The PDK used here is ASAP7 with modified .lib files: the timing, capacitance and power values were changed, while the .lef, .gds and wire RC files are unchanged. All results below are for the modified .lib, and differ from what the original PDK gives.

### config.mk
export PLATFORM = asap7
export DESIGN_NAME = fetch_stage
export DESIGN_NICKNAME = d
export VERILOG_FILES = /design/src/rtl/fetch_stage.sv
export SDC_FILE = /design/constraint.sdc
export NUM_CORES = 1
export LEC_CHECK = 0
export CAP_MARGIN = 20
export CELL_PAD_IN_SITES_DETAIL_PLACEMENT = 2
export CELL_PAD_IN_SITES_GLOBAL_PLACEMENT = 2
export CORE_ASPECT_RATIO = 1.75
export CORE_MARGIN = 2
export CORE_UTILIZATION = 34
export CORNER = WC
export CTS_CLUSTER_SIZE = 24
export DETAILED_ROUTE_END_ITERATION = 8
export DONT_BUFFER_PORTS = 1
export GPL_TIMING_DRIVEN = 0
export HOLD_SLACK_MARGIN = 8.0
export PLACE_DENSITY_LB_ADDON = 0.1
export SYNTH_ARGS = -nofsm -noshare
export SYNTH_HDL_FRONTEND = slang
export SYNTH_SLANG_ARGS = --single-unit
export WC_NLDM_LIB_FILES = /design/modified/asap7sc7p5t_AO_RVT_SS_nldm_211120.lib /design/modified/asap7sc7p5t_INVBUF_RVT_SS_nldm_220122.lib /design/modified/asap7sc7p5t_OA_RVT_SS_nldm_211120.lib /design/modified/asap7sc7p5t_SIMPLE_RVT_SS_nldm_211120.lib /design/modified/asap7sc7p5t_SEQ_RVT_SS_nldm_220123.lib
### constraint.sdc
# times in ps, capacitances in fF
create_clock -name clk -period 780 [get_ports clk]
set_input_delay 78 -clock clk [delete_from_list [all_inputs] [get_ports clk]]
set_output_delay 78 -clock clk [all_outputs]
set_load 5 [all_outputs]
### src/rtl/fetch_stage.sv
// rtl/fetch_stage.sv - RISC-V instruction fetch stage with PC, IF/ID register and streaming program load.
// Optional feature macro: FETCH_BOUNDS_CHECK_EN (adds sticky fetch_oob and NOP substitution past IMEM).
module fetch_stage #(
  parameter logic [31:0] RESET_PC   = 32'h0000_0000,
  parameter int          IMEM_WORDS = 64,
  parameter logic [31:0] NOP_INSTR  = 32'h0000_0013
) (
  input  logic        clk,
  input  logic        reset,
  input  logic        stall,
  input  logic        flush,
  input  logic        redirect_valid,
  input  logic [31:0] redirect_pc,
  input  logic        load_start,
  input  logic        load_valid,
  input  logic [31:0] load_data,
  input  logic        load_last,
  output logic        load_ready,
  output logic [31:0] imem_pc,
  output logic        imem_write_en,
  output logic [31:0] imem_write_instr,
  input  logic [31:0] imem_instr,
  output logic        ifid_valid,
  output logic [31:0] ifid_pc,
  output logic [31:0] ifid_pc_plus4,
  output logic [31:0] ifid_instr,
  output logic        load_overflow,
  output logic        busy_loading
`ifdef FETCH_BOUNDS_CHECK_EN
  ,
  output logic        fetch_oob
`endif
);

  localparam logic [31:0] IMEM_BYTES = 32'(IMEM_WORDS * 4);

  typedef enum logic {S_RUN, S_LOAD} state_t;

  state_t      state_q, state_d;
  logic [31:0] pc_q, pc_d;
  logic        ifid_valid_q, ifid_valid_d;
  logic [31:0] ifid_pc_q, ifid_pc_d;
  logic [31:0] ifid_pc_plus4_q, ifid_pc_plus4_d;
  logic [31:0] ifid_instr_q, ifid_instr_d;
  logic        load_overflow_q, load_overflow_d;

  logic        pc_in_range;
  logic [31:0] pc_plus4;
  logic [31:0] fetch_word;

  assign pc_in_range = (pc_q < IMEM_BYTES);
  assign pc_plus4    = pc_q + 32'd4;

`ifdef FETCH_BOUNDS_CHECK_EN
  logic fetch_oob_q, fetch_oob_d;
  assign fetch_word = pc_in_range ? imem_instr : NOP_INSTR;
  assign fetch_oob  = fetch_oob_q;
`else
  assign fetch_word = imem_instr;
`endif

  always_comb begin
    state_d         = state_q;
    pc_d            = pc_q;
    ifid_valid_d    = ifid_valid_q;
    ifid_pc_d       = ifid_pc_q;
    ifid_pc_plus4_d = ifid_pc_plus4_q;
    ifid_instr_d    = ifid_instr_q;
    load_overflow_d = load_overflow_q;
`ifdef FETCH_BOUNDS_CHECK_EN
    fetch_oob_d     = fetch_oob_q;
`endif
    if (state_q == S_RUN) begin
      if (load_start) begin
        state_d         = S_LOAD;
        pc_d            = 32'd0;
        ifid_valid_d    = 1'b0;
        load_overflow_d = 1'b0;
      end else if (redirect_valid) begin
        // Redirect wins over stall: the stalled instruction is on the wrong path anyway.
        pc_d         = redirect_pc & ~32'd3;
        ifid_valid_d = 1'b0;
      end else if (flush) begin
        ifid_valid_d = 1'b0;
        if (!stall) begin
          pc_d = pc_plus4;
        end
      end else if (!stall) begin
        ifid_valid_d    = 1'b1;
        ifid_pc_d       = pc_q;
        ifid_pc_plus4_d = pc_plus4;
        ifid_instr_d    = fetch_word;
        pc_d            = pc_plus4;
`ifdef FETCH_BOUNDS_CHECK_EN
        if (!pc_in_range) begin
          fetch_oob_d = 1'b1;
        end
`endif
      end
    end else begin
      if (load_valid) begin
        if (!pc_in_range) begin
          load_overflow_d = 1'b1;
        end
        if (load_last) begin
          state_d = S_RUN;
          pc_d    = RESET_PC;
        end else begin
          pc_d = pc_plus4;
        end
      end
    end
  end

  always_ff @(posedge clk) begin
    if (reset) begin
      state_q         <= S_RUN;
      pc_q            <= RESET_PC;
      ifid_valid_q    <= 1'b0;
      ifid_pc_q       <= 32'd0;
      ifid_pc_plus4_q <= 32'd0;
      ifid_instr_q    <= NOP_INSTR;
      load_overflow_q <= 1'b0;
`ifdef FETCH_BOUNDS_CHECK_EN
      fetch_oob_q     <= 1'b0;
`endif
    end else begin
      state_q         <= state_d;
      pc_q            <= pc_d;
      ifid_valid_q    <= ifid_valid_d;
      ifid_pc_q       <= ifid_pc_d;
      ifid_pc_plus4_q <= ifid_pc_plus4_d;
      ifid_instr_q    <= ifid_instr_d;
      load_overflow_q <= load_overflow_d;
`ifdef FETCH_BOUNDS_CHECK_EN
      fetch_oob_q     <= fetch_oob_d;
`endif
    end
  end

  assign load_ready       = (state_q == S_LOAD);
  assign busy_loading     = (state_q == S_LOAD);
  assign imem_pc          = pc_q;
  assign imem_write_instr = load_data;
  assign imem_write_en    = (state_q == S_LOAD) && load_valid && pc_in_range;
  assign ifid_valid       = ifid_valid_q;
  assign ifid_pc          = ifid_pc_q;
  assign ifid_pc_plus4    = ifid_pc_plus4_q;
  assign ifid_instr       = ifid_valid_q ? ifid_instr_q : NOP_INSTR;
  assign load_overflow    = load_overflow_q;

endmodule

### asap7_excerpts/config.mk
# From asap7/config.mk (excerpt)
# The design's config.mk overrides what is set with ?=.
export DONT_USE_CELLS          = *x1p*_ASAP7* *xp*_ASAP7*
export DONT_USE_CELLS          += SDF* ICG*
export PLACE_DENSITY ?= 0.60
export MIN_ROUTING_LAYER       ?= M2
export MIN_CLK_ROUTING_LAYER   ?= M4
export MAX_ROUTING_LAYER       ?= M7
### asap7_excerpts/tech.lef
# From asap7/lef/asap7_tech_1x_201209.lef (excerpt)
LAYER M2
  TYPE ROUTING ;
  DIRECTION HORIZONTAL ;
  WIDTH 0.018 ;
  PITCH 0.045 0.036 ;
END M2
LAYER M3
  TYPE ROUTING ;
  DIRECTION VERTICAL ;
  PITCH 0.036 ;
  WIDTH 0.018 ;
END M3
LAYER M4
  TYPE ROUTING ;
  DIRECTION HORIZONTAL ;
  PITCH 0.048 ;
  WIDTH 0.024 ;
END M4
LAYER M5
  TYPE ROUTING ;
  DIRECTION VERTICAL ;
  PITCH 0.048 ;
  WIDTH 0.024 ;
END M5
LAYER M6
  TYPE ROUTING ;
  DIRECTION HORIZONTAL ;
  PITCH 0.064 ;
  WIDTH 0.032 ;
END M6
LAYER M7
  TYPE ROUTING ;
  DIRECTION VERTICAL ;
  PITCH 0.064 ;
  WIDTH 0.032 ;
  TYPE ROUTING ;
  DIRECTION VERTICAL ;
END M7
# From asap7/lef/asap7sc7p5t_28_R_1x_220121a.lef (excerpt)
SITE asap7sc7p5t
  CLASS CORE ;
  SIZE 0.054 BY 0.270 ;
END asap7sc7p5t
### asap7_excerpts/setRC.tcl
# From asap7/setRC.tcl (excerpt)
# kohm/um and fF/um, for estimates until the routed wires are extracted.
set_layer_rc -layer M2 -resistance 4.62311E-02 -capacitance 1.84542E-01
set_layer_rc -layer M3 -resistance 3.63251E-02 -capacitance 1.53955E-01
set_layer_rc -layer M4 -resistance 2.03083E-02 -capacitance 1.89434E-01
set_layer_rc -layer M5 -resistance 1.93005E-02 -capacitance 1.71593E-01
set_layer_rc -layer M6 -resistance 1.18619E-02 -capacitance 1.76146E-01
set_layer_rc -layer M7 -resistance 1.25311E-02 -capacitance 1.47030E-01
set_wire_rc -signal -resistance 3.23151E-02 -capacitance 1.73323E-01
set_wire_rc -clock -resistance 5.13971E-02 -capacitance 1.44549E-01
### asap7_excerpts/modified/cells.lib
/* modified .lib: these are not the original PDK's values */
/* An excerpt, not the whole library; the values are the modified ones that the flow read. Cells:
   for some kinds of gate, the type with the most total area after synthesis of the first run. Some
   cells of the worst setup path after synthesis of the first run are included. Delay tables are
   given for some arcs of that path, cut to the rows and columns near its slews and loads. Of an
   arc's conditions, only those that set its delay on the path are kept. The other tables are
   samples, cut to their first index points. All files have the units and conditions of the first.
   Other cells, attributes and tables are omitted. */
/* /design/modified/asap7sc7p5t_AO_RVT_SS_nldm_211120.lib (modified) */
library (asap7sc7p5t_AO_RVT_SS_nldm_211120) {
  delay_model : table_lookup;
  capacitive_load_unit (1,ff);
  leakage_power_unit : "1pW";
  time_unit : "1ps";
  voltage_unit : "1V";
  input_threshold_pct_fall : 50;
  input_threshold_pct_rise : 50;
  nom_voltage : 0.63;
  output_threshold_pct_fall : 50;
  output_threshold_pct_rise : 50;
  slew_lower_threshold_pct_fall : 10;
  slew_lower_threshold_pct_rise : 10;
  slew_upper_threshold_pct_fall : 90;
  slew_upper_threshold_pct_rise : 90;
  lu_table_template (delay_template_7x7_x1) {
    variable_1 : input_net_transition;
    variable_2 : total_output_net_capacitance;
  }
  cell (AO21x1_ASAP7_75t_R) {
    area : 0.08748;
    leakage_power () {
      value : 4308.04;
    }
    pin (Y) {
      direction : output;
      function : "(A1 * A2) + (B)";
      max_capacitance : 46.08;
      timing () {
        related_pin : "A1";
        timing_sense : positive_unate;
        timing_type : combinational;
        cell_rise (delay_template_7x7_x1) {
          index_1 ("5, 10, 20");
          index_2 ("0.72, 1.44, 2.88");
          values ( \
            "47.0984, 57.1206, 75.5854", \
            "49.5085, 59.5367, 77.9988", \
            "54.1701, 64.1328, 82.6011" \
          );
        }
      }
    }
    pin (A1) {
      direction : input;
      capacitance : 0.504216;
    }
    pin (A2) {
      direction : input;
      capacitance : 0.517687;
    }
    pin (B) {
      direction : input;
      capacitance : 0.518558;
    }
  }
}
/* /design/modified/asap7sc7p5t_INVBUF_RVT_SS_nldm_220122.lib (modified) */
library (asap7sc7p5t_INVBUF_RVT_SS_nldm_211120) {
  lu_table_template (delay_template_7x7_x1) {
    variable_1 : input_net_transition;
    variable_2 : total_output_net_capacitance;
  }
  power_lut_template (power_template_7x7_x1) {
    variable_1 : input_transition_time;
    variable_2 : total_output_net_capacitance;
  }
  cell (BUFx2_ASAP7_75t_R) {
    area : 0.0729;
    leakage_power () {
      value : 2866.57;
    }
    pin (Y) {
      direction : output;
      function : "A";
      max_capacitance : 92.16;
      timing () {
        related_pin : "A";
        timing_sense : positive_unate;
        timing_type : combinational;
        cell_fall (delay_template_7x7_x1) {
          index_1 ("20, 40, 80, 160");
          index_2 ("2.88, 5.76, 11.52");
          values ( \
            "69.573, 84.1883, 111.017", \
            "82.5942, 97.1515, 123.702", \
            "103.694, 118.812, 145.786", \
            "131.52, 147.43, 175.099" \
          );
        }
      }
      internal_power () {
        related_pin : "A";
        rise_power (power_template_7x7_x1) {
          index_1 ("5, 10, 20");
          index_2 ("1.44, 2.88");
          values ( \
            "0.123241, 0.128854", \
            "0.121537, 0.126962", \
            "0.117788, 0.122386" \
          );
        }
      }
    }
    pin (A) {
      direction : input;
      capacitance : 0.5065;
    }
  }
  cell (INVx1_ASAP7_75t_R) {
    area : 0.04374;
    leakage_power () {
      value : 1131.45;
    }
    pin (Y) {
      direction : output;
      function : "!A";
      max_capacitance : 46.08;
      timing () {
        related_pin : "A";
        timing_sense : negative_unate;
        timing_type : combinational;
        cell_fall (delay_template_7x7_x1) {
          index_1 ("40, 80, 160");
          index_2 ("5.76, 11.52, 23.04");
          values ( \
            "81.1943, 130.322, 228.334", \
            "108.579, 158.165, 255.331", \
            "149.87, 212.037, 311.617" \
          );
        }
      }
    }
    pin (A) {
      direction : input;
      capacitance : 0.590341;
    }
  }
}
/* /design/modified/asap7sc7p5t_OA_RVT_SS_nldm_211120.lib (modified) */
library (asap7sc7p5t_OA_RVT_SS_nldm_211120) {
  lu_table_template (delay_template_7x7_x1) {
    variable_1 : input_net_transition;
    variable_2 : total_output_net_capacitance;
  }
  power_lut_template (power_template_7x7_x1) {
    variable_1 : input_transition_time;
    variable_2 : total_output_net_capacitance;
  }
  cell (OA211x2_ASAP7_75t_R) {
    area : 0.11664;
    leakage_power () {
      value : 3389.53;
    }
    pin (Y) {
      direction : output;
      function : "(A1 * B * C) + (A2 * B * C)";
      max_capacitance : 92.16;
      timing () {
        related_pin : "B";
        timing_sense : positive_unate;
        timing_type : combinational;
        when : "(A1 * !A2 * C)";
        cell_rise (delay_template_7x7_x1) {
          index_1 ("20, 40");
          index_2 ("1.44, 2.88");
          values ( \
            "55.7719, 64.2425", \
            "62.5104, 70.9548" \
          );
        }
      }
      internal_power () {
        related_pin : "C";
        when : "(!A1 * A2 * B)";
        rise_power (power_template_7x7_x1) {
          index_1 ("5, 10");
          index_2 ("1.44, 2.88, 5.76");
          values ( \
            "0.160066, 0.164261, 0.170225", \
            "0.159314, 0.163521, 0.16954" \
          );
        }
      }
    }
    pin (A1) {
      direction : input;
      capacitance : 0.552072;
    }
    pin (A2) {
      direction : input;
      capacitance : 0.587312;
    }
    pin (B) {
      direction : input;
      capacitance : 0.445229;
    }
    pin (C) {
      direction : input;
      capacitance : 0.45769;
    }
  }
}
/* /design/modified/asap7sc7p5t_SIMPLE_RVT_SS_nldm_211120.lib (modified) */
library (asap7sc7p5t_SIMPLE_RVT_SS_nldm_211120) {
  lu_table_template (delay_template_7x7_x1) {
    variable_1 : input_net_transition;
    variable_2 : total_output_net_capacitance;
  }
  cell (AND2x2_ASAP7_75t_R) {
    area : 0.08748;
    leakage_power () {
      value : 4336.24;
    }
    pin (Y) {
      direction : output;
      function : "(A * B)";
      max_capacitance : 92.16;
      timing () {
        related_pin : "A";
        timing_sense : positive_unate;
        timing_type : combinational;
        cell_rise (delay_template_7x7_x1) {
          index_1 ("5, 10, 20");
          index_2 ("1.44, 2.88");
          values ( \
            "44.4806, 53.3995", \
            "46.7221, 55.6366", \
            "50.8399, 59.7266" \
          );
        }
      }
    }
    pin (A) {
      direction : input;
      capacitance : 0.434071;
    }
    pin (B) {
      direction : input;
      capacitance : 0.475676;
    }
  }
  cell (NAND2x1_ASAP7_75t_R) {
    area : 0.08748;
    leakage_power () {
      value : 2090.79;
    }
    pin (Y) {
      direction : output;
      function : "(!A) + (!B)";
      max_capacitance : 46.08;
      timing () {
        related_pin : "B";
        timing_sense : negative_unate;
        timing_type : combinational;
        cell_rise (delay_template_7x7_x1) {
          index_1 ("80, 160");
          index_2 ("0.72, 1.44");
          values ( \
            "34.7736, 44.4228", \
            "46.6372, 59.9755" \
          );
        }
      }
    }
    pin (A) {
      direction : input;
      capacitance : 0.934148;
    }
    pin (B) {
      direction : input;
      capacitance : 0.933688;
    }
  }
  cell (NOR2x1_ASAP7_75t_R) {
    area : 0.08748;
    leakage_power () {
      value : 1798.86;
    }
    pin (Y) {
      direction : output;
      function : "(!A * !B)";
      max_capacitance : 46.08;
      timing () {
        related_pin : "A";
        timing_sense : negative_unate;
        timing_type : combinational;
        cell_rise (delay_template_7x7_x1) {
          index_1 ("5, 10, 20");
          index_2 ("0.72, 1.44, 2.88");
          values ( \
            "21.3354, 28.45, 42.5241", \
            "23.8325, 30.9999, 45.1318", \
            "28.1554, 35.3764, 49.5942" \
          );
        }
      }
    }
    pin (A) {
      direction : input;
      capacitance : 1.02482;
    }
    pin (B) {
      direction : input;
      capacitance : 1.04166;
    }
  }
  cell (OR4x1_ASAP7_75t_R) {
    area : 0.10206;
    leakage_power () {
      value : 2696;
    }
    pin (Y) {
      direction : output;
      function : "(A) + (B) + (C) + (D)";
      max_capacitance : 46.08;
      timing () {
        related_pin : "A";
        timing_sense : positive_unate;
        timing_type : combinational;
        cell_fall (delay_template_7x7_x1) {
          index_1 ("80, 160, 320");
          index_2 ("0.72, 1.44, 2.88");
          values ( \
            "92.8234, 101.721, 115.863", \
            "112.348, 121.385, 135.978", \
            "141.228, 150.845, 166.007" \
          );
        }
      }
    }
    pin (A) {
      direction : input;
      capacitance : 0.504129;
    }
    pin (B) {
      direction : input;
      capacitance : 0.463991;
    }
    pin (C) {
      direction : input;
      capacitance : 0.460326;
    }
    pin (D) {
      direction : input;
      capacitance : 0.477701;
    }
  }
  cell (TIELOx1_ASAP7_75t_R) {
    area : 0.04374;
    leakage_power () {
      value : 2.89586;
    }
    pin (L) {
      direction : output;
      function : "0";
    }
  }
  cell (XNOR2x2_ASAP7_75t_R) {
    area : 0.16038;
    leakage_power () {
      value : 5379.13;
    }
    pin (Y) {
      direction : output;
      function : "(A * B) + (!A * !B)";
      max_capacitance : 92.16;
      timing () {
        related_pin : "A";
        timing_sense : positive_unate;
        timing_type : combinational;
        when : "B";
        cell_rise (delay_template_7x7_x1) {
          index_1 ("5, 10");
          index_2 ("1.44, 2.88, 5.76");
          values ( \
            "43.505, 51.5338, 65.4063", \
            "45.3105, 53.3421, 67.216" \
          );
        }
      }
    }
    pin (A) {
      direction : input;
      capacitance : 0.830016;
    }
    pin (B) {
      direction : input;
      capacitance : 0.790088;
    }
  }
}
/* /design/modified/asap7sc7p5t_SEQ_RVT_SS_nldm_220123.lib (modified) */
library (asap7sc7p5t_SEQ_RVT_SS_nldm_220123) {
  lu_table_template (delay_template_7x7) {
    variable_1 : input_net_transition;
    variable_2 : total_output_net_capacitance;
  }
  power_lut_template (passive_power_template_7x1) {
    variable_1 : input_transition_time;
  }
  cell (DFFHQNx1_ASAP7_75t_R) {
    area : 0.2916;
    leakage_power () {
      value : 7366.88;
    }
    pin (QN) {
      direction : output;
      function : "IQN";
      max_capacitance : 46.08;
      timing () {
        related_pin : "CLK";
        timing_sense : non_unate;
        timing_type : rising_edge;
        cell_rise (delay_template_7x7) {
          index_1 ("5, 10");
          index_2 ("1.44, 2.88, 5.76");
          values ( \
            "136.232, 158.503, 196.081", \
            "139.439, 161.721, 199.292" \
          );
        }
      }
    }
    pin (CLK) {
      direction : input;
      capacitance : 0.477903;
      internal_power () {
        when : "(!D * !QN)";
        fall_power (passive_power_template_7x1) {
          index_1 ("5, 10");
          values ( \
            "0.415198, 0.413263" \
          );
        }
      }
    }
    pin (D) {
      direction : input;
      capacitance : 0.561457;
    }
    ff (IQN,IQNN) {
      clocked_on : "CLK";
      next_state : "!D";
    }
  }
}
(results with the modified .lib)
### Use of the excerpt's cells after synthesis of the first run

Instances and area
* DFFHQNx1: count 125, area of all instances 36.450 µm²
* OA211x2: count 96, area of all instances 11.197 µm²
* BUFx2: count 97, area of all instances 7.071 µm²
* NAND2x1: count 80, area of all instances 6.998 µm²
* INVx1: count 100, area of all instances 4.374 µm²
* NOR2x1: count 44, area of all instances 3.849 µm²
* AO21x1: count 38, area of all instances 3.324 µm²
* OR4x1: count 18, area of all instances 1.837 µm²
* XNOR2x2: count 11, area of all instances 1.764 µm²
* AND2x2: count 10, area of all instances 0.875 µm²
* TIELOx1: count 1, area of all instances 0.044 µm²
* types not in the excerpt (21): count 151, area of all instances 16.869 µm²
* total: count 771, area of all instances 94.653 µm²

### Slew, load and delay along the worst setup path after synthesis of the first run

Ideal clock, no wire load.

* kind: reg2reg
* launch clock arrival: 0.0 ps

Arc by arc
* DFFHQNx1: arc CLK to QN, edge in and out rise to rise, slew at the input 0.0 ps, load capacitance 1.63 fF, cell delay 136.0 ps
* INVx1: arc A to Y, edge in and out rise to fall, slew at the input 74.2 ps, load capacitance 9.10 fF, cell delay 133.3 ps
* OR4x1: arc A to Y, edge in and out fall to fall, slew at the input 176.1 ps, load capacitance 0.51 fF, cell delay 112.6 ps
* BUFx2: arc A to Y, edge in and out fall to fall, slew at the input 32.9 ps, load capacitance 3.50 fF, cell delay 81.1 ps
* BUFx2: arc A to Y, edge in and out fall to fall, slew at the input 46.3 ps, load capacitance 4.71 fF, cell delay 95.2 ps
* BUFx2: arc A to Y, edge in and out fall to fall, slew at the input 57.5 ps, load capacitance 9.34 fF, cell delay 123.2 ps
* NAND2x1: arc B to Y, edge in and out fall to rise, slew at the input 98.8 ps, load capacitance 0.45 fF, cell delay 33.6 ps
* OA211x2: arc B to Y, edge in and out rise to rise, slew at the input 39.4 ps, load capacitance 0.56 fF, cell delay 57.1 ps

* data arrival time: 772.1 ps
* required time: 726.7 ps
* slack: -45.4 ps

(results with the modified .lib)
==> impl_metrics.env, run 1 <==
export IMPL_status="finished with violations"
export IMPL_violations="negative setup slack"
export IMPL_die_area_um2=433.1
export IMPL_worstMarginPinSlew_ps=262.9
export IMPL_critPathLaunchType="flop"
export IMPL_diodes=0
export IMPL_layout_min_cycle_time_ps=896.2
export IMPL_finalWirelength_mm=4.201
export IMPL_syn_area_um2=94.65
export IMPL_final_cell_mix="BUFx2, DFFHQNx1, INVx1"
export IMPL_final_max_slew_viol_count=0
export IMPL_synth_area_leaders="DFFHQNx1, OA211x2, BUFx2, NAND2x1, INVx1"
export IMPL_syn_inst=771
export IMPL_synth_top_area_share_pct=38.51
export IMPL_cap_violations=0
export IMPL_clk_path_buf_depth=2
export IMPL_m3_length_mm=2.174
export IMPL_crit_fanout=4
export IMPL_grt_use_total_pct=10.83
export IMPL_power_leakage_nw=3290
export IMPL_drt_iter0_markers=123
export IMPL_timing_hold_ws_ps=12.97
export IMPL_ys_seq_area_share_pct=38.51
export IMPL_cts_root_buffer="BUFx8"
export IMPL_grt_pass1_vias=8211
export IMPL_hold_path_class="in2reg"
export IMPL_ant_nets=0
export IMPL_finalSetupViolCount=64
export IMPL_routabilityCongestion=0.5811
export IMPL_firstDrtPassIters=4
export IMPL_coreArea_um2=274.0
export IMPL_top_level_ports=269
export IMPL_syn_area_per_cell_um2=0.1228
export IMPL_num_rows=81
export IMPL_dieWidth_um=16.61
export IMPL_path_clk_slew_ps=41
export IMPL_hold_violations=0
export IMPL_cts_num_sinks=125
export IMPL_p_total_w=0.0004361
export IMPL_synthDistinctLibCells=32
export IMPL_grt_pass1_wl_mm=5.593
export IMPL_fin_area_um2=131.8
export IMPL_dpl_cell_area_um2=99.87
export IMPL_initial_core_util_pct=34.55
export IMPL_grt_max_degree=17
export IMPL_m2_length_mm=1.379
export IMPL_crit_required_ps=702
export IMPL_numCtsBuffers=17
export IMPL_routedWlPerCell_um=3.463
export IMPL_drc=0
export IMPL_gr_total_overflow=0
export IMPL_rsz0062_at_grt="true"
export IMPL_port_buffers=0
export IMPL_worstSetupEndpointType="output port"
export IMPL_route_m4_wl_um=492
export IMPL_mostFrequentLayoutCell="BUFx2"
export IMPL_cts_tree="done"
export IMPL_peakVddDrop_uv=1177
export IMPL_setup_ws_ps=-116.2
export IMPL_instances_no_fill=1213
export IMPL_h_tree_depth=4
export IMPL_synth_largest_area_cell="DFFHQNx1"
export IMPL_drive_gt1_share_pct=57.85
export IMPL_critical_path_arrival_ps=818
export IMPL_fin_crit_sh_pct=114.9
export IMPL_nets=1142
export IMPL_relSlewSlack_pct=17.85
export IMPL_skew_ps=19.43
export IMPL_powerDensity_nw_per_um2=3309
export IMPL_place_inst=938
export IMPL_dp_hpwl_mm=2.886
export IMPL_routed_via_density=7.131
export IMPL_fmax_mhz=1116
export IMPL_yosysWarnings=1
export IMPL_finalSetupTns_ps=-1310
export IMPL_insertion_delay_ps=234
export IMPL_die_h_um=26.07
export IMPL_synth_seq_cells=125
export IMPL_critical_path_class="reg2out"
export IMPL_vias=8650
export IMPL_syn_to_final_growth_pct=39.23
metal layers:
| metal | part of all wire (%) | track usage, % | vias up |
|---|---|---|---|
| M7 | 0 | 0 | - |
| M6 | 0 | 0 | 0 |
| M5 | 3.7 | 3.240 | 2 |
| M4 | 12 | 6.432 | 129 |
| M3 | 52 | 23.98 | 619 |
| M2 | 33 | 18.94 | 4786 |
| M1 | - | - | 3114 |
per-stage QoR:
stage,setup WS [ps],utilization [%]
finish,-116.2,48.10
global route,-130.2,48.10
CTS,-135.6,45.70
detailed placement,-96.99,36.45
global placement,-82.22,36.45
floorplan,-16.08,-
critical path, cell delays in order, from the launching register on:
cell,delay (ps)
DFFHQNx1,155
BUFx6f,72
AND4x1,72
AND5x1,101
AND3x1,87
AND3x4,96
path summary, 6_finish.rpt:
path              slack, ps                end         startpoint  depth (start not counted)
setup / recovery       -116      imem_write_en        imem_pc[19]                          5
hold reg to reg         160  ifid_pc_plus4[14]  ifid_pc_plus4[14]                          2
hold / removal           13        imem_pc[13]    redirect_pc[13]                          4
setup reg to reg        -66  ifid_pc_plus4[27]        imem_pc[19]                          7
layout make-up:
type	instances	area (um^2)
fill	1845	142.2
multi-input combinational	444	49.50
sequential	125	36.45
timing repair buffer	250	20.44
buffer	94	9.375
clock buffer	22	5.803
tap	162	4.724
inverter	100	4.432
clock inverter	10	0.8019
tie	6	0.2624
logic make-up after synthesis:
kind of cell              synth area share [%]
AOI/OAI and AO/OA                        26.25
and+or+nand+nor                          20.49
buffers and inverters                    12.68
DFF                                      38.51
xor gates and xnor gates                 2.033
other                                  0.04621
what timing repair did:
item,4_1_cts,5_1_grt
gates cloned,2,11
setup buffers,33,30
resized for setup,94,103
hold endpoints to repair,73,3
pin swaps,32,44
setup endpoints to repair,141,125
hold buffers,175,3
sequential cells by signal, summed over array words and instances (netlist names):
signal / count
ifid_pc_plus4: 30
ifid_valid: 1
ifid_instr_q: 32
load_overflow: 1
imem_pc: 30
busy_loading: 1
ifid_pc: 30
power breakdown:
| part | internal [W] | switching [W] | leakage (nW) |
|---|---|---|---|
| Clock | 0.000118 | 0.0000757 | 208 |
| Sequential | 0.000144 | 0.00000598 | 764 |
| Combinational | 0.0000380 | 0.0000506 | 2320 |
synth_stat cells:
cell type  instances
DFFHQNx1         125
INVx1            100
BUFx2             97
OA211x2           96
NAND2x1           80
NOR2x1            44
OA21x2            39
AO21x1            38
OR3x1             19
OR4x1             18
OR2x2             16
AO221x1           13
XNOR2x2           11
AND2x2            10
AND3x1             9
AOI21x1            9
AOI211x1           6
AO32x1             5
OAI21x1            5
AND4x1             4
AND5x1             4
AO22x1             4
NOR3x1             4
OR5x1              4
BUFx3              3
BUFx6f             2
AO22x2             1
OA22x2             1
OA31x2             1
OAI22x1            1
TIELOx1            1
XOR2x2             1
No activity file was read; power rests on OpenSTA's default activity.
==> inputs of run 2 (changes only) <==
PLACE_DENSITY_LB_ADDON = 0.2   (was 0.1)
SKIP_CTS_REPAIR_TIMING = 1   (was not set)
(results with the modified .lib)
==> run 2 against run 1 <==
Net effect:
- the flow still finishes with violations (negative setup slack)
- design area down 2.1%
- count of clock-buffer cells in the layout unchanged
- sequential power about the same
- final cell count down 0.58%
- wire length down 3.3%
- total power down 0.64%
- register-to-register slack worse by 35 ps
- die area unchanged
- non-clock buffer count down 6
- critical endpoint unchanged
==> impl_metrics.env, run 2 (synthesis results as in run 1) <==
export IMPL_status="finished with violations"
export IMPL_violations="negative setup slack"
export IMPL_cts_tree="done"
export IMPL_die_area_um2=433.1
export IMPL_crit_required_ps=702
export IMPL_largest_register="ifid_instr_q"
export IMPL_coreArea_um2=274.0
export IMPL_dp_hpwl_mm=2.873
export IMPL_routed_via_density=7.106
export IMPL_crit_fanout=6
export IMPL_instances_no_fill=1206
export IMPL_finalWirelength_mm=4.064
export IMPL_worst_path_max_delay_cell="DFFHQNx1"
export IMPL_drt_iter0_markers=131
export IMPL_vias=8570
export IMPL_hold_path_class="in2reg"
export IMPL_fin_crit_sh_pct=116.3
export IMPL_top_level_ports=269
export IMPL_initial_core_util_pct=34.55
export IMPL_finalSetupViolCount=45
export IMPL_path_clk_slew_ps=41
export IMPL_max_stage_delay_ps=210
export IMPL_power_leakage_nw=3137
export IMPL_die_h_um=26.07
export IMPL_largest_reg_flops=32
export IMPL_diodes=0
export IMPL_crit_buf_inv=0
export IMPL_grt_use_total_pct=9.619
export IMPL_critical_path_class="reg2out"
export IMPL_num_rows=81
export IMPL_worstMarginPinSlew_ps=271.7
export IMPL_drive_gt1_share_pct=56.61
export IMPL_final_max_slew_viol_count=0
export IMPL_mostFrequentLayoutCell="BUFx2"
export IMPL_n_fill_cell=1829
export IMPL_routedWlPerCell_um=3.370
export IMPL_final_cell_mix="BUFx2, DFFHQNx1, INVx1"
export IMPL_timing_hold_ws_ps=12.09
export IMPL_port_buffers=0
export IMPL_place_inst=938
export IMPL_nets=1135
export IMPL_cts_root_buffer="BUFx8"
export IMPL_grt_pass1_vias=7223
export IMPL_h_tree_depth=4
export IMPL_clk_path_buf_depth=2
export IMPL_ant_nets=0
export IMPL_crit_chain="AND4x1 > AND5x1 > AND3x2 > AND3x4"
export IMPL_relSlewSlack_pct=15.10
export IMPL_numCtsBuffers=17
export IMPL_setup_ws_ps=-127.0
export IMPL_critPathLaunchType="flop"
export IMPL_hold_violations=0
export IMPL_grt_pass1_wl_mm=4.941
export IMPL_syn_to_final_growth_pct=36.25
export IMPL_dieWidth_um=16.61
export IMPL_cts_num_sinks=125
export IMPL_gr_total_overflow=0
export IMPL_drc=0
export IMPL_firstDrtPassIters=4
export IMPL_grt_max_degree=17
export IMPL_layout_min_cycle_time_ps=907.0
export IMPL_peakVddDrop_uv=1401
export IMPL_cpLargestDelayFamily="simple AND/OR/NAND/NOR gates"
export IMPL_r2r_slack_ps=-101
export IMPL_insertion_delay_ps=234
export IMPL_skew_ps=19.93
export IMPL_powerDensity_nw_per_um2=3360
export IMPL_rsz0062_at_grt="true"
export IMPL_fmax_mhz=1103
export IMPL_worstSetupEndpointType="output port"
export IMPL_finalSetupTns_ps=-1716
export IMPL_critical_path_arrival_ps=829
export IMPL_cap_violations=0
export IMPL_routabilityCongestion=0.5870
[run 2: cell type report]
cell class | instances | area, um^2 | share of cell area [%]
multi-input combinational | 443 | 48.52 | 37.63
sequential | 125 | 36.48 | 28.29
timing repair buffer | 239 | 18.68 | 14.48
buffer | 99 | 9.258 | 7.179
clock buffer | 22 | 5.803 | 4.500
tap | 162 | 4.724 | 3.663
inverter | 100 | 4.432 | 3.437
clock inverter | 10 | 0.8019 | 0.6218
tie | 6 | 0.2624 | 0.2035
[run 2: path summary, 6_finish.rpt]
| path | start | to | depth (start not counted) |
|---|---|---|---|
| hold reg to reg | ifid_pc_plus4[14] | ifid_pc_plus4[14] | 2 |
| setup reg to reg | imem_pc[8] | ifid_pc_plus4[28] | 9 |
| hold / removal | reset | imem_pc[14] | 3 |
| setup / recovery | imem_pc[24] | imem_write_en | 4 |
[run 2: layer usage]
| layer | routed length (um) | track usage [%] |
|---|---|---|
| M7 | 0 | 0 |
| M6 | 0 | 0 |
| M5 | 128 | 3.277 |
| M4 | 524 | 7.522 |
| M3 | 2067 | 19.90 |
| M2 | 1343 | 16.47 |
[run 2: worst min-delay path, cell delays in order]
cell and delay (ps):
BUFx2 89, AO21x1 85, AOI21x1 31
[run 2: metrics by stage]
stage | power (W) | worst slack, ps | instance area [um^2] | utilization [%]
6_report | 0.0004333 | -127.0 | 129.0 | 47.07
5_1_grt | 0.0004450 | -149.7 | 129.0 | 47.07
4_1_cts | 0.0004129 | -210.1 | 106.5 | 38.86
3_5_place_dp | 0.0002231 | -92.88 | 99.87 | 36.45
3_3_place_gp | 0.0002221 | -82.46 | 99.87 | 36.45
2_1_floorplan | 0.0002120 | -16.08 | 95.15 | -
[run 2: where the power goes]
part / switching, W / total (W) / internal (W)
Combinational: 0.0000490 / 0.0000879 / 0.0000367
Sequential: 0.00000611 / 0.000151 / 0.000145
Clock: 0.0000758 / 0.000194 / 0.000118
Total: 0.000131 / 0.000433 / 0.000299
